Note: the PDK is modified. The flow below ran on IHP SG13G2 with a modified .lib file, in which the cells' delays, pin capacitances and power were randomly rescaled. The results are therefore not those of the original IHP SG13G2. The other PDK files (.lef, .gds, wire RC) are unchanged.

===== src/rtl/rv32im_pkg.sv =====
// Shared RV32IM core constants and types used by the register-file write arbiter.
package rv32im_pkg;

  localparam int unsigned XLEN           = 32;
  localparam int unsigned REG_ADDR_W     = 5;
  localparam int unsigned NUM_REGS       = 32;
  localparam int unsigned STARVE_MAX_DEF = 4;

  typedef enum logic [1:0] {
    StIdle  = 2'd0,
    StHold  = 2'd1,
    StForce = 2'd2
  } arb_state_e;

  typedef struct packed {
    logic [REG_ADDR_W-1:0] addr;
    logic [XLEN-1:0]       data;
  } rf_req_t;

endpackage


===== src/rtl/reg_scoreboard.sv =====
// Pending-destination mask for in-flight MUL/DIV ops and the decode hazard compare.
module reg_scoreboard
  import rv32im_pkg::*;
(
  input  logic                  CLK,
  input  logic                  RESET,
  input  logic                  issue_valid,
  input  logic [REG_ADDR_W-1:0] issue_addr,
  input  logic                  clr_valid,
  input  logic [REG_ADDR_W-1:0] clr_addr,
  input  logic [REG_ADDR_W-1:0] rs1_addr,
  input  logic [REG_ADDR_W-1:0] rs2_addr,
  input  logic [REG_ADDR_W-1:0] rd_addr,
  output logic                  hazard
);

  logic [NUM_REGS-1:0] pending_q, pending_d;

  // Clear is applied first so a same-cycle issue to that register wins.
  always_comb begin
    pending_d = pending_q;
    if (clr_valid) begin
      pending_d[clr_addr] = 1'b0;
    end
    if (issue_valid) begin
      pending_d[issue_addr] = 1'b1;
    end
    pending_d[0] = 1'b0;
  end

  always_ff @(posedge CLK or posedge RESET) begin
    if (RESET) begin
      pending_q <= '0;
    end else begin
      pending_q <= pending_d;
    end
  end

  always_comb begin
    hazard = pending_q[rs1_addr] | pending_q[rs2_addr] | pending_q[rd_addr] |
             (issue_valid & pending_q[issue_addr]);
  end

endmodule


===== src/rtl/reg_write_arbiter.sv =====
// Single-port register-file write arbiter between in-order writeback and MUL/DIV results.
module reg_write_arbiter #(
  parameter int unsigned STARVE_MAX = rv32im_pkg::STARVE_MAX_DEF
) (
  input  logic                              CLK,
  input  logic                              RESET,
  input  logic                              WB_VALID,
  input  logic [rv32im_pkg::REG_ADDR_W-1:0] WB_ADDR,
  input  logic [rv32im_pkg::XLEN-1:0]       WB_DATA,
  input  logic                              MD_VALID,
  input  logic [rv32im_pkg::REG_ADDR_W-1:0] MD_ADDR,
  input  logic [rv32im_pkg::XLEN-1:0]       MD_DATA,
  output logic                              MD_READY,
  input  logic                              ISSUE_VALID,
  input  logic [rv32im_pkg::REG_ADDR_W-1:0] ISSUE_ADDR,
  input  logic [rv32im_pkg::REG_ADDR_W-1:0] RS1_ADDR,
  input  logic [rv32im_pkg::REG_ADDR_W-1:0] RS2_ADDR,
  input  logic [rv32im_pkg::REG_ADDR_W-1:0] RD_ADDR,
  output logic                              HAZARD_STALL,
  output logic                              WB_STALL,
  output logic                              RF_WRITE,
  output logic [rv32im_pkg::REG_ADDR_W-1:0] RF_ADDRW,
  output logic [rv32im_pkg::XLEN-1:0]       RF_IN
);

  import rv32im_pkg::*;

  localparam int unsigned    CntW   = $clog2(STARVE_MAX + 1);
  localparam logic [CntW-1:0] CntMax = CntW'(STARVE_MAX);

  arb_state_e      state_q, state_d;
  logic [CntW-1:0] cnt_q, cnt_d;
  logic            buf_valid_q;
  rf_req_t         buf_q;

  logic            grant;
  logic            grant_md;
  rf_req_t         grant_req;
  logic            buf_load;
  logic            buf_clr;
  logic            md_ready_c;
  logic            wb_stall_c;

  logic                  rf_write_q;
  logic                  rf_md_q;
  logic [REG_ADDR_W-1:0] rf_addr_q;
  logic [XLEN-1:0]       rf_data_q;

  always_comb begin
    state_d    = state_q;
    cnt_d      = cnt_q;
    grant      = 1'b0;
    grant_md   = 1'b0;
    grant_req  = '0;
    buf_load   = 1'b0;
    buf_clr    = 1'b0;
    md_ready_c = 1'b0;
    wb_stall_c = 1'b0;

    unique case (state_q)
      StIdle: begin
        if (WB_VALID) begin
          grant     = 1'b1;
          grant_req = '{addr: WB_ADDR, data: WB_DATA};
          if (MD_VALID) begin
            md_ready_c = 1'b1;
            buf_load   = 1'b1;
            cnt_d      = '0;
            state_d    = StHold;
          end
        end else if (MD_VALID) begin
          grant      = 1'b1;
          grant_md   = 1'b1;
          grant_req  = '{addr: MD_ADDR, data: MD_DATA};
          md_ready_c = 1'b1;
        end
      end

      StHold: begin
        if (!WB_VALID) begin
          grant     = buf_valid_q;
          grant_md  = buf_valid_q;
          grant_req = buf_q;
          buf_clr   = 1'b1;
          cnt_d     = '0;
          state_d   = StIdle;
        end else if (WB_ADDR == buf_q.addr) begin
          // Buffered result is older: hold WB back until the buffer lands.
          wb_stall_c = 1'b1;
          state_d    = StForce;
        end else begin
          grant     = 1'b1;
          grant_req = '{addr: WB_ADDR, data: WB_DATA};
          if (cnt_q != CntMax) begin
            cnt_d = cnt_q + CntW'(1);
          end
          if (cnt_d == CntMax) begin
            state_d = StForce;
          end
        end
      end

      StForce: begin
        grant      = buf_valid_q;
        grant_md   = buf_valid_q;
        grant_req  = buf_q;
        buf_clr    = 1'b1;
        wb_stall_c = 1'b1;
        cnt_d      = '0;
        state_d    = StIdle;
      end

      default: begin
        state_d = StIdle;
        cnt_d   = '0;
      end
    endcase
  end

  always_ff @(posedge CLK or posedge RESET) begin
    if (RESET) begin
      state_q     <= StIdle;
      cnt_q       <= '0;
      buf_valid_q <= 1'b0;
      buf_q       <= '0;
      rf_write_q  <= 1'b0;
      rf_md_q     <= 1'b0;
      rf_addr_q   <= '0;
      rf_data_q   <= '0;
    end else begin
      state_q <= state_d;
      cnt_q   <= cnt_d;
      if (buf_load) begin
        buf_valid_q <= 1'b1;
        buf_q       <= '{addr: MD_ADDR, data: MD_DATA};
      end else if (buf_clr) begin
        buf_valid_q <= 1'b0;
      end
      // x0 is hardwired: the grant still consumes the slot but never writes.
      rf_write_q <= grant && (grant_req.addr != '0);
      rf_md_q    <= grant && grant_md && (grant_req.addr != '0);
      rf_addr_q  <= grant ? grant_req.addr : '0;
      rf_data_q  <= grant ? grant_req.data : '0;
    end
  end

  // Pending bit drops only once the MD result is actually on the write port.
  reg_scoreboard u_reg_scoreboard (
    .CLK        (CLK),
    .RESET      (RESET),
    .issue_valid(ISSUE_VALID),
    .issue_addr (ISSUE_ADDR),
    .clr_valid  (rf_md_q),
    .clr_addr   (rf_addr_q),
    .rs1_addr   (RS1_ADDR),
    .rs2_addr   (RS2_ADDR),
    .rd_addr    (RD_ADDR),
    .hazard     (HAZARD_STALL)
  );

  always_comb begin
    MD_READY = md_ready_c & ~RESET;
    WB_STALL = wb_stall_c & ~RESET;
    RF_WRITE = rf_write_q;
    RF_ADDRW = rf_addr_q;
    RF_IN    = rf_data_q;
  end

endmodule


===== config.mk =====
export PLATFORM = ihp-sg13g2
export DESIGN_NAME = reg_write_arbiter
export DESIGN_NICKNAME = d
export VERILOG_FILES = /design/src/rtl/rv32im_pkg.sv /design/src/rtl/reg_scoreboard.sv /design/src/rtl/reg_write_arbiter.sv
export SDC_FILE = /design/constraint.sdc
export NUM_CORES = 1
export LEC_CHECK = 0
export BUFFER_PORTS_ARGS = -buffer_cell sg13g2_buf_2
export CAP_MARGIN = 15
export CORE_MARGIN = 30
export CORE_UTILIZATION = 60
export CTS_CLUSTER_DIAMETER = 60
export DETAILED_ROUTE_END_ITERATION = 16
export LIB_FILES = /design/modified/sg13g2_stdcell_typ_1p20V_25C.lib
export PLACE_DENSITY = 0.88
export SLEW_MARGIN = 20
export SYNTH_ARGS = -nofsm -noshare
export SYNTH_HDL_FRONTEND = slang
export SYNTH_SLANG_ARGS = --single-unit

===== constraint.sdc =====
create_clock -name CLK -period 11.15 [get_ports CLK]
set_input_delay 0.5575 -clock CLK [delete_from_list [all_inputs] [get_ports CLK]]
set_output_delay 0.5575 -clock CLK [all_outputs]
set_load 0.1 [all_outputs]

===== ihp-sg13g2_excerpts/config.mk =====
# Excerpt of ihp-sg13g2/config.mk
# A value set with ?= is a default, which the design's own settings replace.
export DONT_USE_CELLS += \
sg13g2_lgcp_1 \
sg13g2_sighold \
sg13g2_slgcp_1 \
sg13g2_dfrbp_2
export MIN_ROUTING_LAYER    ?= Metal2
export MAX_ROUTING_LAYER    ?= Metal5

===== ihp-sg13g2_excerpts/tech.lef =====
# Excerpt of ihp-sg13g2/lef/sg13g2_tech.lef
LAYER Metal2
  TYPE ROUTING ;
  DIRECTION VERTICAL ;
  PITCH 0.48 ;
  WIDTH 0.20 ;
END Metal2
LAYER Metal3
  TYPE ROUTING ;
  DIRECTION HORIZONTAL ;
  PITCH 0.42 ;
  WIDTH 0.20 ;
END Metal3
LAYER Metal4
  TYPE ROUTING ;
  DIRECTION VERTICAL ;
  PITCH 0.48 ;
  WIDTH 0.20 ;
END Metal4
LAYER Metal5
  TYPE ROUTING ;
  DIRECTION HORIZONTAL ;
  PITCH 0.42 ;
  WIDTH 0.20 ;
END Metal5
# Excerpt of ihp-sg13g2/lef/sg13g2_stdcell.lef
SITE CoreSite
  CLASS CORE ;
  SIZE 0.48 BY 3.78 ;
END CoreSite

===== ihp-sg13g2_excerpts/setRC.tcl =====
# Excerpt of ihp-sg13g2/setRC.tcl
# Resistance in kohm and capacitance in pF, per um of wire. Final timing uses extracted values instead.
set_layer_rc -layer Metal2 -resistance 2.53519E-03 -capacitance 1.69121E-04
set_layer_rc -layer Metal3 -resistance 1.54329E-03 -capacitance 1.82832E-04
set_layer_rc -layer Metal4 -resistance 6.31424E-04 -capacitance 1.66454E-04
set_layer_rc -layer Metal5 -resistance 6.84051E-04 -capacitance 8.57431E-05
set_wire_rc -signal -resistance 2.07259E-03 -capacitance 1.73072E-04
set_wire_rc -clock -resistance 2.48603E-03 -capacitance 1.44812E-04

===== ihp-sg13g2_excerpts/modified/cells.lib =====
/* modified .lib: these are not the original PDK's values */
/* Excerpt of the modified library that the flow read. Cells: for some kinds of gate, the type with
   the most total area after synthesis of the first run. It also covers part of the worst setup path
   after layout of the first run. Delay tables are given for some arcs of that path, cut to the rows
   and columns near its slews and loads. Where several tables fit an arc's edges, the slowest sets
   its delay; tables that set no delay on this path are left out. Further tables are examples, with
   their first few index points only. Other cells, attributes and tables are omitted. */
/* /design/modified/sg13g2_stdcell_typ_1p20V_25C.lib (modified) */
library (sg13g2_stdcell_typ_1p20V_25C) {
  delay_model : table_lookup;
  capacitive_load_unit (1,pf);
  leakage_power_unit : "1pW";
  time_unit : "1ns";
  voltage_unit : "1V";
  nom_voltage : 1.2;
  power_lut_template (POWER_7x7ds1) {
    variable_1 : input_transition_time;
    variable_2 : total_output_net_capacitance;
  }
  lu_table_template (TIMING_DELAY_7x7ds1) {
    variable_1 : input_net_transition;
    variable_2 : total_output_net_capacitance;
  }
  power_lut_template (passive_POWER_7x1ds1) {
    variable_1 : input_transition_time;
  }
  cell (sg13g2_a22oi_1) {
    area : 10.8486;
    cell_leakage_power : 211.075;
    pin (Y) {
      direction : "output";
      function : "!((A1*A2)+(B1*B2))";
      timing () {
        related_pin : "B2";
        timing_sense : negative_unate;
        timing_type : combinational;
        when : "(A1 * !A2)";
        cell_fall (TIMING_DELAY_7x7ds1) {
          index_1 ("0.0186, 0.0966");
          index_2 ("0.001, 0.0234");
          values ( \
            "0.0411772, 0.152925", \
            "0.0712219, 0.202799" \
          );
        }
      }
    }
    pin (A1) {
      direction : "input";
      capacitance : 0.00360019;
    }
    pin (A2) {
      direction : "input";
      capacitance : 0.003591;
    }
    pin (B1) {
      direction : "input";
      capacitance : 0.00352393;
    }
    pin (B2) {
      direction : "input";
      capacitance : 0.00349785;
    }
  }
  cell (sg13g2_and3_1) {
    area : 12.7008;
    cell_leakage_power : 151.062;
    pin (X) {
      direction : "output";
      function : "(A*B*C)";
    }
    pin (A) {
      direction : "input";
      capacitance : 0.00228215;
    }
    pin (B) {
      direction : "input";
      capacitance : 0.00226297;
    }
    pin (C) {
      direction : "input";
      capacitance : 0.00227023;
    }
  }
  cell (sg13g2_and4_1) {
    area : 14.5152;
    pin (X) {
      direction : "output";
      function : "(A*B*C*D)";
      timing () {
        related_pin : "B";
        timing_sense : positive_unate;
        timing_type : combinational;
        cell_rise (TIMING_DELAY_7x7ds1) {
          index_1 ("0.0966, 0.174");
          index_2 ("0.001, 0.0234");
          values ( \
            "0.180603, 0.276627", \
            "0.207644, 0.305348" \
          );
        }
      }
    }
    pin (A) {
      direction : "input";
      capacitance : 0.00213279;
    }
    pin (B) {
      direction : "input";
      capacitance : 0.00224621;
    }
    pin (C) {
      direction : "input";
      capacitance : 0.00224207;
    }
    pin (D) {
      direction : "input";
      capacitance : 0.00224924;
    }
  }
  cell (sg13g2_buf_2) {
    area : 9.072;
    pin (X) {
      direction : "output";
      function : "A";
      timing () {
        related_pin : "A";
        timing_sense : positive_unate;
        timing_type : combinational;
        cell_fall (TIMING_DELAY_7x7ds1) {
          index_1 ("0.174, 0.3294, 0.6408");
          index_2 ("0.078, 0.1296");
          values ( \
            "0.318648, 0.401352", \
            "0.373874, 0.456486", \
            "0.453381, 0.535035" \
          );
        }
      }
    }
    pin (A) {
      direction : "input";
      capacitance : 0.00324788;
    }
  }
  cell (sg13g2_buf_8) {
    area : 23.5872;
    cell_leakage_power : 664.982;
    pin (X) {
      direction : "output";
      function : "A";
    }
    pin (A) {
      direction : "input";
      capacitance : 0.0106216;
    }
  }
  cell (sg13g2_dfrbpq_1) {
    area : 48.9888;
    cell_leakage_power : 500.306;
    pin (Q) {
      direction : "output";
      function : "IQ";
      timing () {
        related_pin : "CLK";
        timing_sense : non_unate;
        timing_type : rising_edge;
        cell_rise (TIMING_DELAY_7x7ds1) {
          index_1 ("0.0186, 0.0966");
          index_2 ("0.001, 0.0234");
          values ( \
            "0.209458, 0.296885", \
            "0.259803, 0.348001" \
          );
        }
      }
    }
    pin (CLK) {
      direction : "input";
      capacitance : 0.00290816;
      internal_power () {
        rise_power (passive_POWER_7x1ds1) {
          index_1 ("0.0186, 0.0966");
          values ( \
            "0.00972118, 0.00938124" \
          );
        }
      }
    }
    pin (D) {
      direction : "input";
      capacitance : 0.0014906;
    }
    pin (RESET_B) {
      direction : "input";
      capacitance : 0.00534099;
    }
    ff (IQ,IQN) {
      clear : "RESET_B'";
      clocked_on : "CLK";
      next_state : "D";
    }
  }
  cell (sg13g2_inv_1) {
    area : 5.4432;
    cell_leakage_power : 57.9629;
    pin (Y) {
      direction : "output";
      function : "!(A)";
      timing () {
        related_pin : "A";
        timing_sense : negative_unate;
        timing_type : combinational;
        cell_rise (TIMING_DELAY_7x7ds1) {
          index_1 ("0.0186, 0.0966, 0.174");
          index_2 ("0.001, 0.0234, 0.039");
          values ( \
            "0.0405125, 0.167247, 0.25243", \
            "0.0784718, 0.250937, 0.339514", \
            "0.0974348, 0.317229, 0.416137" \
          );
        }
      }
    }
    pin (A) {
      direction : "input";
      capacitance : 0.00332624;
    }
  }
  cell (sg13g2_mux2_1) {
    area : 18.144;
    cell_leakage_power : 305.46;
    pin (X) {
      direction : "output";
      function : "(!S*A0)+(S*A1)";
      timing () {
        related_pin : "S";
        timing_sense : negative_unate;
        timing_type : combinational;
        when : "(A0 * !A1)";
        cell_fall (TIMING_DELAY_7x7ds1) {
          index_1 ("0.0966, 0.174, 0.3294");
          index_2 ("0.001, 0.0234");
          values ( \
            "0.270027, 0.373655", \
            "0.303428, 0.40687", \
            "0.351338, 0.454928" \
          );
        }
      }
      internal_power () {
        related_pin : "S";
        rise_power (POWER_7x7ds1) {
          index_1 ("0.0186, 0.0966, 0.174");
          index_2 ("0.001, 0.0234, 0.039");
          values ( \
            "0.00825986, 0.00860621, 0.00863123", \
            "0.00817674, 0.00850552, 0.00855867", \
            "0.00814835, 0.0084127, 0.00846876" \
          );
        }
      }
    }
    pin (A0) {
      direction : "input";
      capacitance : 0.00291958;
    }
    pin (A1) {
      direction : "input";
      capacitance : 0.00302884;
    }
    pin (S) {
      direction : "input";
      capacitance : 0.00530283;
    }
  }
  cell (sg13g2_nand2_1) {
    area : 7.2576;
    cell_leakage_power : 107.244;
    pin (Y) {
      direction : "output";
      function : "!(A*B)";
    }
    pin (A) {
      direction : "input";
      capacitance : 0.00349198;
    }
    pin (B) {
      direction : "input";
      capacitance : 0.00360353;
    }
  }
  cell (sg13g2_nand4_1) {
    area : 10.8864;
    pin (Y) {
      direction : "output";
      function : "!(A*B*C*D)";
      timing () {
        related_pin : "A";
        timing_sense : negative_unate;
        timing_type : combinational;
        cell_fall (TIMING_DELAY_7x7ds1) {
          index_1 ("0.0966, 0.174, 0.3294, 0.6408");
          index_2 ("0.001, 0.0234");
          values ( \
            "0.163236, 0.528222", \
            "0.199338, 0.59338", \
            "0.251007, 0.711135", \
            "0.326708, 0.898397" \
          );
        }
      }
    }
    pin (A) {
      direction : "input";
      capacitance : 0.00347395;
    }
    pin (B) {
      direction : "input";
      capacitance : 0.00364251;
    }
    pin (C) {
      direction : "input";
      capacitance : 0.00366517;
    }
    pin (D) {
      direction : "input";
      capacitance : 0.0036292;
    }
  }
  cell (sg13g2_nor2b_1) {
    area : 9.072;
    cell_leakage_power : 191.479;
    pin (Y) {
      direction : "output";
      function : "!(A+!B_N)";
      timing () {
        related_pin : "A";
        timing_sense : negative_unate;
        timing_type : combinational;
        cell_rise (TIMING_DELAY_7x7ds1) {
          index_1 ("0.0186, 0.0966, 0.174");
          index_2 ("0.001, 0.0234");
          values ( \
            "0.0430928, 0.205067", \
            "0.07107, 0.248099", \
            "0.0861519, 0.288898" \
          );
        }
      }
    }
    pin (A) {
      direction : "input";
      capacitance : 0.00333277;
    }
    pin (B_N) {
      direction : "input";
      capacitance : 0.00258316;
    }
  }
  cell (sg13g2_o21ai_1) {
    area : 9.072;
    cell_leakage_power : 101.312;
    pin (Y) {
      direction : "output";
      function : "!((A1+A2)*B1)";
      timing () {
        related_pin : "A1";
        timing_sense : negative_unate;
        timing_type : combinational;
        cell_rise (TIMING_DELAY_7x7ds1) {
          index_1 ("0.0186, 0.0966");
          index_2 ("0.001, 0.0234");
          values ( \
            "0.121652, 0.407001", \
            "0.173534, 0.465978" \
          );
        }
      }
      internal_power () {
        related_pin : "B1";
        rise_power (POWER_7x7ds1) {
          index_1 ("0.0186, 0.0966");
          index_2 ("0.001, 0.0234, 0.039");
          values ( \
            "0.00150174, 0.00195714, 0.00195038", \
            "0.00136574, 0.00174785, 0.0017824" \
          );
        }
      }
    }
    pin (A1) {
      direction : "input";
      capacitance : 0.00279839;
    }
    pin (A2) {
      direction : "input";
      capacitance : 0.0027727;
    }
    pin (B1) {
      direction : "input";
      capacitance : 0.00266399;
    }
  }
  cell (sg13g2_or2_1) {
    area : 9.072;
    cell_leakage_power : 152.81;
    pin (X) {
      direction : "output";
      function : "(A+B)";
      timing () {
        related_pin : "A";
        timing_sense : positive_unate;
        timing_type : combinational;
        cell_rise (TIMING_DELAY_7x7ds1) {
          index_1 ("0.0186, 0.0966");
          index_2 ("0.001, 0.0234");
          values ( \
            "0.0738404, 0.160267", \
            "0.122525, 0.209637" \
          );
        }
      }
    }
    pin (A) {
      direction : "input";
      capacitance : 0.00286375;
    }
    pin (B) {
      direction : "input";
      capacitance : 0.00266466;
    }
  }
  cell (sg13g2_xnor2_1) {
    area : 14.5152;
    cell_leakage_power : 153.866;
    pin (Y) {
      direction : "output";
      function : "!(A^B)";
      timing () {
        related_pin : "A";
        timing_sense : non_unate;
        timing_type : combinational;
        cell_rise (TIMING_DELAY_7x7ds1) {
          index_1 ("0.0186, 0.0966, 0.174");
          index_2 ("0.001, 0.0234");
          values ( \
            "0.069627, 0.238611", \
            "0.10488, 0.279786", \
            "0.12678, 0.31535" \
          );
        }
      }
    }
    pin (A) {
      direction : "input";
      capacitance : 0.00505961;
    }
    pin (B) {
      direction : "input";
      capacitance : 0.00457948;
    }
  }
}

(results with the modified .lib)
* Cells and area after synthesis of the first run, for the excerpt's cell types
** Cells by type
- dfrbpq_1 :: count 113, area 5535.7 um^2
- mux2_1 :: count 57, area 1034.2 um^2
- o21ai_1 :: count 76, area 689.5 um^2
- a22oi_1 :: count 41, area 444.8 um^2
- nand2_1 :: count 52, area 377.4 um^2
- nor2b_1 :: count 24, area 217.7 um^2
- buf_8 :: count 8, area 188.7 um^2
- nand4_1 :: count 12, area 130.6 um^2
- buf_2 :: count 14, area 127.0 um^2
- xnor2_1 :: count 5, area 72.6 um^2
- inv_1 :: count 11, area 59.9 um^2
- and3_1 :: count 4, area 50.8 um^2
- and4_1 :: count 2, area 29.0 um^2
- or2_1 :: count 2, area 18.1 um^2
- other types (24) :: count 175, area 2258.9 um^2
- all cells :: count 596, area 11235.0 um^2

* Slew, load and delay along the final worst setup path of the first run
With extracted wires. A load is pins plus wire; the timer also models wire resistance, so a delay can differ from the table's value at that load.
** Start of the path
- Path kind :: input to output
- Input arrival :: 0.5575 ns
** Arc by arc
- buf_2 :: timing arc A -> X, edge in and out rise -> rise, wire delay to the input 0.0002 ns, input slew 0.0003 ns, fanout 5, output load 0.0338 pF, cell delay 0.1400 ns, output arrival 0.6977 ns
- buf_1 :: timing arc A -> X, edge in and out rise -> rise, wire delay to the input 0.0001 ns, input slew 0.1113 ns, fanout 8, output load 0.0404 pF, cell delay 0.2891 ns, output arrival 0.9869 ns
- buf_1 :: timing arc A -> X, edge in and out rise -> rise, wire delay to the input 0.0002 ns, input slew 0.2443 ns, fanout 8, output load 0.0482 pF, cell delay 0.3658 ns, output arrival 1.3529 ns
- mux2_1 :: timing arc S -> X, edge in and out rise -> fall, wire delay to the input 0.0004 ns, input slew 0.2900 ns, fanout 1, output load 0.0046 pF, cell delay 0.3556 ns, output arrival 1.7088 ns
- nand3_1 :: timing arc C -> Y, edge in and out fall -> rise, wire delay to the input 0.0000 ns, input slew 0.0666 ns, fanout 1, output load 0.0059 pF, cell delay 0.1295 ns, output arrival 1.8384 ns
- and4_1 :: timing arc B -> X, edge in and out rise -> rise, wire delay to the input 0.0000 ns, input slew 0.1371 ns, fanout 1, output load 0.0072 pF, cell delay 0.2215 ns, output arrival 2.0600 ns
- a22oi_1 :: timing arc B2 -> Y, edge in and out rise -> fall, wire delay to the input 0.0001 ns, input slew 0.0626 ns, fanout 1, output load 0.0039 pF, cell delay 0.0739 ns, output arrival 2.1340 ns
- o21ai_1 :: timing arc A1 -> Y, edge in and out fall -> rise, wire delay to the input 0.0000 ns, input slew 0.0945 ns, fanout 1, output load 0.0085 pF, cell delay 0.2701 ns, output arrival 2.4041 ns
- nand4_1 :: timing arc A -> Y, edge in and out rise -> fall, wire delay to the input 0.0001 ns, input slew 0.2169 ns, fanout 1, output load 0.0052 pF, cell delay 0.2913 ns, output arrival 2.6956 ns
- buf_2 :: timing arc A -> X, edge in and out fall -> fall, wire delay to the input 0.0001 ns, input slew 0.2362 ns, fanout 1, output load 0.1080 pF, cell delay 0.3867 ns, output arrival 3.0823 ns
** End of the path
- Data arrival time :: 3.0853 ns
- Data required time :: 10.5925 ns
- Setup slack :: 7.5072 ns

(results with the modified .lib)
==> results of run 1 <==
## worst reg2reg max path, delay by kind of cell (launching register included)
kind	cells	stage delay [ns]
compound gates	2	0.41
buf+inv	4	1.25
flops	1	0.31
simple gates	3	0.83
xor+xnor	1	0.16
## area by class of cell
| cell class | instances | area (µm²) | area share |
|---|---|---|---|
| sequential | 113 | 5540 | 0.416 |
| multi-input combinational | 428 | 5050 | 0.379 |
| timing repair buffer | 196 | 1670 | 0.126 |
| clock buffer | 64 | 992 | 0.0745 |
| inverter | 12 | 67.1 | 0.00504 |
## cell families (layout without fill, tap and decap cells)
family / count (synthesis) / after routing / synth area share
xor gates and xnor gates: 5 / 5 / 0.00646
AOI/OAI and AO/OA: 173 / 173 / 0.151
buffers and inverters: 55 / 272 / 0.0581
muxes: 75 / 75 / 0.151
and+or+nand+nor: 175 / 175 / 0.141
DFF: 113 / 113 / 0.493
## how the worst min path moves through the flow
stage / depth (start not counted) / slack (ns) / endpoint / startpoint
2_1_floorplan: 2 / 0.41 / rf_md_q / buf_valid_q
3_3_place_gp: 1 / 0.46 / buf_q[8] / buf_q[8]
6_report: 3 / 0.11 / RF_IN[31] / WB_DATA[31]
3_5_place_dp: 2 / 0.46 / rf_md_q / buf_valid_q
4_1_cts: 3 / 0.1 / RF_IN[25] / WB_DATA[25]
5_1_grt: 3 / 0.07 / RF_IN[31] / WB_DATA[31]
## cell usage in the layout, fill, tap and decap left out, types with 5 or more instances in the layout
| master | n |
|---|---|
| nor4_1 | 8 |
| inv_1 | 11 |
| buf_4 | 33 |
| nand2b_1 | 16 |
| mux4_1 | 17 |
| nor2_1 | 19 |
| nand4_1 | 12 |
| nand2_1 | 52 |
| buf_8 | 16 |
| dfrbpq_1 | 113 |
| nor2b_1 | 24 |
| nand3b_1 | 7 |
| a22oi_1 | 41 |
| buf_1 | 57 |
| nand3_1 | 14 |
| a221oi_1 | 6 |
| a21oi_1 | 46 |
| xnor2_1 | 5 |
| mux2_1 | 57 |
| buf_2 | 154 |
| o21ai_1 | 76 |
## metal layers
layer	track usage	part of all wire
Metal2	0.251	0.52
Metal5	0	0.00077
Metal4	0.00682	0.072
Metal3	0.136	0.41
## state kept, by name (all words and copies together) (netlist names)
name	count
buf_valid_q	1
cnt_q	3
RF_ADDRW	5
RF_IN	32
u_reg_scoreboard.pending_q	31
rf_md_q	1
RF_WRITE	1
state_q	2
buf_q	37
## synth_stat cells
master	number	area share
mux4_1	17	0.058
nor2_2	1	0.00097
or4_1	1	0.0013
nand3_1	14	0.011
a22oi_1	41	0.040
inv_2	1	0.00065
nand2b_2	1	0.0013
nor3_1	4	0.0032
mux2_2	1	0.0018
a21o_1	3	0.0034
o21ai_1	76	0.061
xnor2_1	5	0.0065
or2_1	2	0.0016
buf_1	9	0.0058
nor2_1	19	0.012
mux2_1	57	0.092
nor2b_2	1	0.0011
nand2_1	52	0.034
buf_4	11	0.014
a221oi_1	6	0.0078
buf_16	1	0.0040
nand2_2	1	0.00097
buf_2	14	0.011
nand4_1	12	0.012
buf_8	8	0.017
or3_1	1	0.0011
and2_1	4	0.0032
dfrbpq_1	113	0.49
nand2b_1	16	0.013
and4_1	2	0.0026
inv_1	11	0.0053
nand3b_1	7	0.0079
nor4_2	1	0.0019
a21oi_2	1	0.0013
and3_1	4	0.0045
a21oi_1	46	0.037
nor2b_1	24	0.019
nor4_1	8	0.0078
## where the power goes
part           internal, mW  switching (mW)  total, mW
clock network         0.188           0.138      0.326
logic                0.0994           0.208      0.308
registers             0.596          0.0713      0.667
## stage by stage
stage                     total power [mW]  std cells  utilization
after global routing                  1.35        813        0.718
after detailed placement             0.972        749        0.664
after global placement               0.956        749        0.664
after CTS                             1.30        813        0.718
after floorplan                      0.887        596            -
final                                 1.30        813        0.718
==> qor.csv, run 1 <==
stage;metric;value;unit
run_status;status;finished, violations left;
run_status;violations;max-fanout violations;
setup_path;reg2reg_slack;8.02;ns
detailed_routing;dr_wl_metal4;2.04;mm
yosys;syn_area;0.0112;mm²
timing;period_share;0.327;
setup_path;reg2reg_from;buf_q[36];
timing;timing.final.ws_setup;7.51;ns
clock_tree;cts_root_buffer;buf_4;
detailed_routing;route.metal3.wl;11.6;mm
cells_and_area;n_fill_cell;773;
detailed_routing;metal2_length;14.8;mm
clock_tree;cts.htree.levels;5;
setup_path;cp_data_required_time;10.59;ns
setup_path;crit_chain;buf_2 -> buf_1 -> buf_1 -> mux2_1 -> nand3_1 -> and4_1 -> a22oi_1 -> o21ai_1 -> nand4_1 -> buf_2;
power_and_ir_drop;p_leak;552;nW
timing;setup_violations;0;
die;tap_cells;0;
timing;max_slew_margin;0.645;
global_route;grt_pass1_vias;5770;
place;place_area;0.0123;mm²
clock_tree;clk_path_buf_depth;3;
die;design.die.area;0.0387;mm²
job;maxCapViolCount;0;
yosys;ys_warn_count;1;
setup_path;slowest_stage;buf_2;
place;dp_hpwl;21.6;mm
timing;fmax;275;MHz
place;gp_congestion;0.619;
cells_and_area;areaGrowthSynthToFinish;18.5;%
cells_and_area;diodes;0;
setup_path;critPathKind;input pin to output pin;
cells_and_area;drive_gt1_frac;0.260;
die;io_pins;140;
clock_tree;cts.sinks;113;
yosys;ys_types;38;
global_route;grt_start_max_net_pins;17;
global_route;track_usage;0.0951;
clock_tree;cts_resized;0;
detailed_routing;routed_wl;28.4;mm
setup_path;endpoint;HAZARD_STALL;
yosys;synth_fp_nets;695;
setup_path;cp_data_arrival_time;3.09;ns
timing;hold_slack;0.114;ns
clock_tree;clkTransAtPathRegs;0.05;ns
timing;post-route-min-period;3.64;ns
die;die_x;197;µm
power_and_ir_drop;power_density;97.7;mW/mm²
clock_tree;postCtsSetupBuffers;0;
timing;tns;0;ns
yosys;syn_avg_cell_area;18.9;µm²
setup_path;cp-start-kind;input pin;
setup_path;critPathMaxStageDelay;0.39;ns
clock_tree;clock_latency;0.71;ns
yosys;netlist_instances;596;
clock_tree;cts_made_buffers;49;
detailed_routing;drt_pass1_iterations;5;
die;placeableCoreArea;0.0186;mm²
place;post-place-ws;7.56;ns
power_and_ir_drop;ir_drop;1.33;mV
cells_and_area;design_area;0.0133;mm²
die;start_util;0.606;
setup_path;crit_path_max_fanout;8;
timing;clock_skew;0.0148;ns
timing;hold_viol_final;0;
clock_tree;cts_tree;built;
place;port_buffers;139;
setup_path;critPathBufInv;4;
timing;max_slew.worst_pin.slew;0.890;ns
setup_path;rr_worst_depth;10;
yosys;seq_area_frac_synth;0.493;
timing;drv_fanout;1;
global_route;grt_pass1_wl;42.0;mm
global_route;gr-total-overflow;0;
yosys;synth-seq-cells;113;
die;chipHeight;197;µm
detailed_routing;wl_per_cell;34.9;µm
die;rows;36;
setup_path;worstSetupStartpoint;ISSUE_ADDR[0];
setup_path;critical-path-top-delay-family;buffers and inverters;
detailed_routing;ant_nets;0;
worst_hold_path;worst_hold_path_type;input pin to register;
detailed_routing;viasPerCell;7.23;
detailed_routing;drc;0;
timing;report.final.slew_viol_count;0;
setup_path;cp_num_cells;10;
clock_tree;hold_buffers;0;
setup_path;cp-end-kind;output pin;
detailed_routing;dr_total_vias;5879;
setup_path;reg2reg_to;RF_IN[19];
detailed_routing;drt_iter0_drc;536;
timing;rsz0062_at_grt;false;
global_route;antenna_found_initial;0;
cells_and_area;nets;899;
Power figures use the tool's default switching activity.
==> inputs of run 2 (changes only) <==
Settings changed: CORE_UTILIZATION 60 to 56, PLACE_DENSITY 0.88 to 0.83.
Clock period 11.15 ns to 3.7 ns, I/O delays scaled along.
(results with the modified .lib)
==> qor.csv, run 2 (synthesis gave the netlist of run 1 again) <==
stage;metric;value;unit;change
run_status;status;finished, violations left;;
run_status;violations;max-fanout violations;;
job;maxCapViolCount;0;;unchanged
cells_and_area;n_fill_cell;606;;-22%
global_route;antenna_found_initial;1;;+1
clock_tree;cts_made_buffers;49;;unchanged
place;place_inst;751;;+0.27%
place;dp_hpwl;21.6;mm;-0.28%
timing;max_slew.worst_pin.slew;0.871;ns;-0.0184 ns
setup_path;critPathBufInv;3;;-1
cells_and_area;regMostFlops;buf_q;;
clock_tree;clock_latency;0.62;ns;-0.09 ns
global_route;grt_pass1_vias;6749;;+17%
global_route;gr-total-overflow;0;;unchanged
setup_path;cp_data_required_time;4.12;ns;-6.47 ns
setup_path;critPathKind;register to register;;
clock_tree;clk_path_buf_depth;3;;unchanged
setup_path;critical-path-top-delay-family;buffers and inverters;;
cells_and_area;nets;1002;;+11%
global_route;grt_pass1_wl;56.6;mm;+35%
detailed_routing;routed_wl;39.4;mm;+39%
detailed_routing;drt_pass1_iterations;5;;unchanged
timing;setup_violations;0;;unchanged
cells_and_area;stdcell_count;916;;+13%
clock_tree;postCtsSetupBuffers;0;;unchanged
die;die_x;202;µm;+2.4%
cells_and_area;mostFrequentLayoutCell;buf_2;;
setup_path;critPathMaxStageDelay;0.70;ns;+0.31 ns
setup_path;cp_data_arrival_time;4.01;ns;+0.92 ns
cells_and_area;drive_gt1_frac;0.231;;-0.0281
worst_hold_path;worst_hold_path_type;input pin to async pin;;
setup_path;crit_chain;xnor2_1 -> nand3_1 -> nor2_2 -> a21oi_2 -> nor2b_2 -> buf_1 -> buf_1 -> a21oi_1 -> dlygate4sd3_1;;
power_and_ir_drop;p_switching;1.60;mW;+280%
global_route;track_usage;0.125;;+0.0297
detailed_routing;dr_total_vias;7143;;+22%
detailed_routing;drc;0;;unchanged
die;tap_cells;0;;unchanged
place;post-place-ws;0.905;ns;-6.65 ns
place;port_buffers;139;;unchanged
die;design.die.area;0.0407;mm²;+4.9%
setup_path;slowest_stage;dlygate4sd3_1;;
timing;clock_skew;0.0144;ns;-0.000399 ns
power_and_ir_drop;power_frac_seq;0.424;;-0.089
cells_and_area;largest_reg_flops;37;;unchanged
power_and_ir_drop;power_density;310;mW/mm²;+220%
cells_and_area;final_cell_mix;154 x buf_2, 113 x dfrbpq_1, 101 x dlygate4sd3_1;;
cells_and_area;design_area;0.0156;mm²;+17%
power_and_ir_drop;p_comb_frac;0.225;;-0.011
die;placeableCoreArea;0.0197;mm²;+6.4%
power_and_ir_drop;p_leak;535;nW;-3.1%
power_and_ir_drop;internal_power;3.25;mW;+270%
timing;report.final.slew_viol_count;0;;unchanged
setup_path;cp-start-kind;register;;
timing;timing.final.ws_setup;0.107;ns;-7.40 ns
power_and_ir_drop;ir_drop;3.95;mV;+200%
timing;period_share;0.971;;
global_route;grt_start_max_net_pins;17;;unchanged
power_and_ir_drop;clockPowerShare;0.351;;+0.100
detailed_routing;drt_iter0_drc;1004;;+87%
timing;drv_fanout;1;;unchanged
die;io_pins;140;;unchanged
clock_tree;cts.sinks;113;;unchanged
die;start_util;0.569;;-0.0364
setup_path;cp_common_cell;buf_1;;
timing;fmax;278;MHz;
die;rows;37;;+2.8%
die;chipHeight;202;µm;+2.4%
detailed_routing;wl_per_cell;43.0;µm;+23%
timing;rsz0062_at_grt;false;;
place;gp_congestion;0.566;;-8.6%
clock_tree;clkTransAtPathRegs;0.04;ns;about the same
timing;max_slew_margin;0.652;;+0.00735
place;place_area;0.0123;mm²;+0.13%
timing;post-route-min-period;3.59;ns;
clock_tree;cts_root_buffer;buf_8;;
clock_tree;cts_tree;built;;
detailed_routing;ant_nets;0;;unchanged
cells_and_area;areaGrowthSynthToFinish;39.1;%;
clock_tree;cts.htree.levels;5;;unchanged
cells_and_area;utilization;0.792;;+0.0740
power_and_ir_drop;p_sw_frac;0.329;;+0.00863
timing;hold_viol_final;0;;unchanged
setup_path;crit_path_max_fanout;8;;unchanged
cells_and_area;diodes;0;;unchanged
detailed_routing;viasPerCell;7.80;;+7.8%
timing;tns;0;ns;unchanged
setup_path;cp-end-kind;register;;
-- run 2: metrics by stage --
| step | hold slack, ns | power [mW] |
|---|---|---|
| 2_1_floorplan | 0.344 | 2.66 |
| 3_3_place_gp | 0.446 | 2.90 |
| 3_5_place_dp | 0.440 | 2.94 |
| 4_1_cts | 0.0459 | 4.68 |
| 5_1_grt | 0.0710 | 4.97 |
| 6_report | 0.0937 | 4.85 |
-- run 2: path summary, 6_finish.rpt --
check                          start                              to  slack (ns)  cells after the start
setup / recovery           buf_q[35]                        RF_IN[4]        0.11                      9
hold / removal                 RESET                       buf_q[36]        0.09                      2
setup reg to reg           buf_q[35]                        RF_IN[4]        0.11                      9
hold reg to reg            buf_q[14]                       buf_q[14]        0.48                      1
max in group asynchronous      RESET  u_reg_scoreboard.pending_q[20]        2.34                      5
min in group CLK            WB_VALID                      state_q[1]        0.10                      3
-- run 2: routing by layer --
| metal | track usage | routed length, µm |
|---|---|---|
| Metal2 | 0.338 | 19200 |
| Metal3 | 0.157 | 14300 |
| Metal4 | 0.0278 | 5880 |
| Metal5 | 0 | 36 |
-- run 2: final cells by class --
type | instances | area [µm²] | area share
Clock buffer | 64 | 1640 | 0.105
Multi-Input combinational cell | 428 | 5050 | 0.323
Inverter | 12 | 68.9 | 0.00441
Timing Repair Buffer | 299 | 3340 | 0.214
Sequential cell | 113 | 5540 | 0.354
-- run 2: what timing repair did --
action                    4_1_cts  5_1_grt
hold buffers                  101        0
gates resized for setup         0        0
hold endpoints to repair       74        0
-- run 2: power groups by stage --
stage / Combinational, mW / Clock (mW) / Sequential, mW
after detailed placement: 0.909 / 0 / 2.03
after CTS: 1.01 / 1.63 / 2.03
after global placement: 0.878 / 0 / 2.02
after global routing: 1.14 / 1.76 / 2.07
after floorplan: 0.447 / 0 / 2.21
final: 1.09 / 1.70 / 2.06
-- run 2: worst register-to-register path: stages (launching register included) --
cell	delay (ns)
dfrbpq_1	0.32
xnor2_1	0.23
nand3_1	0.35
nor2_2	0.26
a21oi_2	0.29
nor2b_2	0.31
buf_1	0.41
buf_1	0.39
a21oi_1	0.13
dlygate4sd3_1	0.70
==> inputs of run 3 (changes only) <==
Settings changed: ABC_AREA set to 1, PLACE_DENSITY 0.83 to 0.82.
(results with the modified .lib)
==> qor.csv, run 3 <==
stage;metric;value;unit;change
clock_tree;clk_path_buf_depth;3;;unchanged
cells_and_area;multi_input_area;0.00490;mm²;-2.8%
cells_and_area;n_fill_cell;760;;+25%
detailed_routing;drc;0;;unchanged
worst_hold_path;hold_path_end;RF_ADDRW[3];;
cells_and_area;nets;1171;;+17%
place;dp_hpwl;21.5;mm;-0.25%
setup_path;cp-start-kind;register;;
setup_path;reg2reg_slack;0.94;ns;+0.83 ns
power_and_ir_drop;internal_power;3.34;mW;+2.6%
global_route;gr-total-overflow;0;;unchanged
yosys;seq_area_frac_synth;0.481;;-0.0119
run_status;status;finished, violations left;;
detailed_routing;drt_iter0_drc;754;;-25%
cells_and_area;regArea;0.00554;mm²;unchanged
power_and_ir_drop;power_density;338;mW/mm²;+8.9%
cells_and_area;final_cell_mix;158 x buf_2, 127 x inv_1, 113 x dfrbpq_1;;
yosys;synth_mux_area_frac;0.0567;;-0.0947
worst_hold_path;whs_path_depth;5;;
power_and_ir_drop;clockPowerShare;0.321;;-0.030
setup_path;critPathKind;register to register;;
timing;drv_fanout;1;;unchanged
yosys;synthXorXnorAreaFrac;0.00504;;-0.00142
detailed_routing;viasPerCell;6.81;;-13%
detailed_routing;drt_pass1_iterations;5;;unchanged
power_and_ir_drop;p_sw_frac;0.369;;+0.0400
timing;clock_skew;0.0217;ns;+0.00731 ns
yosys;netlist_instances;790;;+33%
cells_and_area;areaGrowthSynthToFinish;36.0;%;
clock_tree;cts.htree.levels;5;;unchanged
yosys;syn_avg_cell_area;14.6;µm²;-23%
power_and_ir_drop;power_frac_seq;0.425;;about the same
timing;max_slew.worst_pin.slew;0.818;ns;-0.0536 ns
yosys;yosys.area_share.simple;0.204;;+0.0630
die;start_util;0.576;;+0.00633
yosys;synth_area_leaders;dfrbpq_1 48%, a21oi_1 7.6%, a22oi_1 7.6%, nor2_1 6.6%, inv_1 6.1%;;
power_and_ir_drop;p_comb_frac;0.254;;+0.029
run_status;violations;max-fanout violations;;
die;design.die.area;0.0414;mm²;+1.7%
timing;post-route-min-period;2.76;ns;-0.831 ns
timing;max_slew_margin;0.674;;+0.0214
yosys;ys_types;26;;-32%
global_route;grt_pass1_wl;53.8;mm;-4.9%
cells_and_area;stdcell_count;1085;;+18%
die;rows;37;;unchanged
cells_and_area;mostFrequentLayoutCell;buf_2;;
clock_tree;clock_latency;0.62;ns;about the same
global_route;antenna_found_initial;0;;-1
setup_path;cp_data_arrival_time;3.19;ns;-0.82 ns
global_route;track_usage;0.117;;-0.00807
clock_tree;cts.sinks;113;;unchanged
yosys;synth_compound_area_frac;0.160;;+0.00979
clock_tree;postCtsSetupBuffers;0;;unchanged
place;gp_congestion;0.571;;+0.90%
timing;rsz0062_at_grt;false;;
yosys;synth_top_area_frac;0.481;;-0.0119
clock_tree;cts_made_buffers;49;;unchanged
clock_tree;cts_tree;built;;
place;port_buffers;139;;unchanged
cells_and_area;utilization;0.783;;-0.00936
timing;tns;0;ns;unchanged
power_and_ir_drop;ir_drop;7.45;mV;+88%
detailed_routing;ant_nets;0;;unchanged
global_route;grt_pass1_vias;6814;;+0.96%
setup_path;reg2reg_from;buf_q[33];;
yosys;synth_area_leader_cell;dfrbpq_1;;
setup_path;rr_worst_depth;9;;unchanged
die;die_x;203;µm;+0.87%
cells_and_area;drive_gt1_frac;0.200;;-0.0314
die;io_pins;140;;unchanged
detailed_routing;dr_total_vias;7391;;+3.5%
detailed_routing;routed_wl;37.4;mm;-5.2%
global_route;grt_start_max_net_pins;17;;unchanged
place;place_inst;948;;+26%
clock_tree;cts_root_buffer;buf_8;;
worst_hold_path;worst_hold_path_type;input pin to register;;
yosys;syn_area;0.0115;mm²;+2.5%
timing;setup_violations;0;;unchanged
yosys;synth_comb_area_leader;simple AND/OR/NAND/NOR gates;;
yosys;synth-seq-cells;113;;unchanged
power_and_ir_drop;p_leak;519;nW;-3.1%
die;chipHeight;203;µm;+0.87%
cells_and_area;largest_reg_flops;37;;unchanged
setup_path;crit_path_max_fanout;8;;unchanged
yosys;ys_warn_count;1;;unchanged
yosys;yosysMostFrequentCell;inv_1;;
setup_path;reg2reg_to;RF_IN[25];;
yosys;yosys-top-cells-count;128 x inv_1, 113 x dfrbpq_1, 105 x nor2_1;;
power_and_ir_drop;p_total;5.29;mW;+9.1%
die;tap_cells;0;;unchanged
cells_and_area;regMostFlops;buf_q;;
cells_and_area;diodes;0;;unchanged
yosys;synth_fp_nets;889;;+28%
timing;period_share;0.746;;-0.225
timing;fmax;362;MHz;+30%
job;maxCapViolCount;0;;unchanged
timing;report.final.slew_viol_count;0;;unchanged
worst_hold_path;hp-start;WB_ADDR[3];;
yosys;synthFlopType;dfrbpq_1;;
timing;hold_viol_final;0;;unchanged
setup_path;cp_data_required_time;4.12;ns;about the same
power_and_ir_drop;p_switching;1.95;mW;+22%
clock_tree;clkTransAtPathRegs;0.05;ns;about the same
die;placeableCoreArea;0.0200;mm²;+1.4%
detailed_routing;wl_per_cell;34.4;µm;-20%
setup_path;cp-end-kind;register;;
## run 3: cell types whose count changed in the layout (fill, tap and decap cells not counted), moves of 40 or more
cell / delta
o21ai_1: -68
inv_1: +117
nor2_1: +86
a22oi_1: +40
a21oi_1: +51
nor3_1: +60
## run 3: worst max-delay path, cell delays in order (launching register included)
cell and delay, ns:
dfrbpq_1 0.28, xor2_1 0.16, nor3_1 0.21, a21oi_1 0.16, nor2b_2 0.29, inv_4 0.14
a221oi_1 0.45, buf_2 0.40, buf_1 0.33, a21oi_1 0.16
## run 3: worst max-delay path by stage
stage / from / to / slack [ns] / cells after the start
2_1_floorplan: RESET / RF_ADDRW[0] / 1.10 / 1
3_3_place_gp: state_q[1] / buf_q[15] / 1.27 / 6
3_5_place_dp: WB_ADDR[0] / RF_IN[27] / 1.17 / 10
4_1_cts: state_q[1] / WB_STALL / 1.10 / 6
5_1_grt: buf_q[32] / RF_IN[25] / 0.80 / 9
6_report: buf_q[33] / RF_IN[25] / 0.94 / 9
## run 3: power by group through the flow
stage                     clock, mW  combinational, mW  sequential (mW)
after CTS                      1.65               1.28             2.22
after global placement            0               1.20             2.22
after global routing           1.76               1.43             2.28
after detailed placement          0               1.22             2.23
final                          1.70               1.34             2.25
after floorplan                   0              0.523             2.56
## run 3: layout make-up
class,instances,share of cell area
flip-flops and latches,113,0.354
multi-input cells,511,0.313
repair buffers,266,0.182
clock buffers,64,0.105
inverters,131,0.0462
## run 3: cell families after synthesis
kind of cell              Yosys count
AOI/OAI and AO/OA                 187
xor gates and xnor gates            4
buffers and inverters             166
DFF                               113
muxes                              36
and+or+nand+nor                   284
## run 3: layer usage
layer,up-vias,global-route usage,routed length [µm]
Metal5,-,0,52
Metal1,3305,-,-
Metal4,11,0.0228,5200
Metal2,3447,0.315,18300
Metal3,628,0.150,13800
## run 3: what timing repair did
item,in CTS,in global routing
hold endpoints to repair,73,0
gates resized for setup,0,0
hold buffers,73,0
## run 3: metrics by stage
step / hold slack, ns / instance area (µm²) / setup WS [ns]
6_report: 0.0889 / 15700 / 0.938
5_1_grt: 0.0968 / 15700 / 0.798
2_1_floorplan: 0.368 / 11500 / 1.10
3_5_place_dp: 0.450 / 12800 / 1.17
4_1_cts: 0.0464 / 15700 / 1.10
3_3_place_gp: 0.446 / 12800 / 1.27
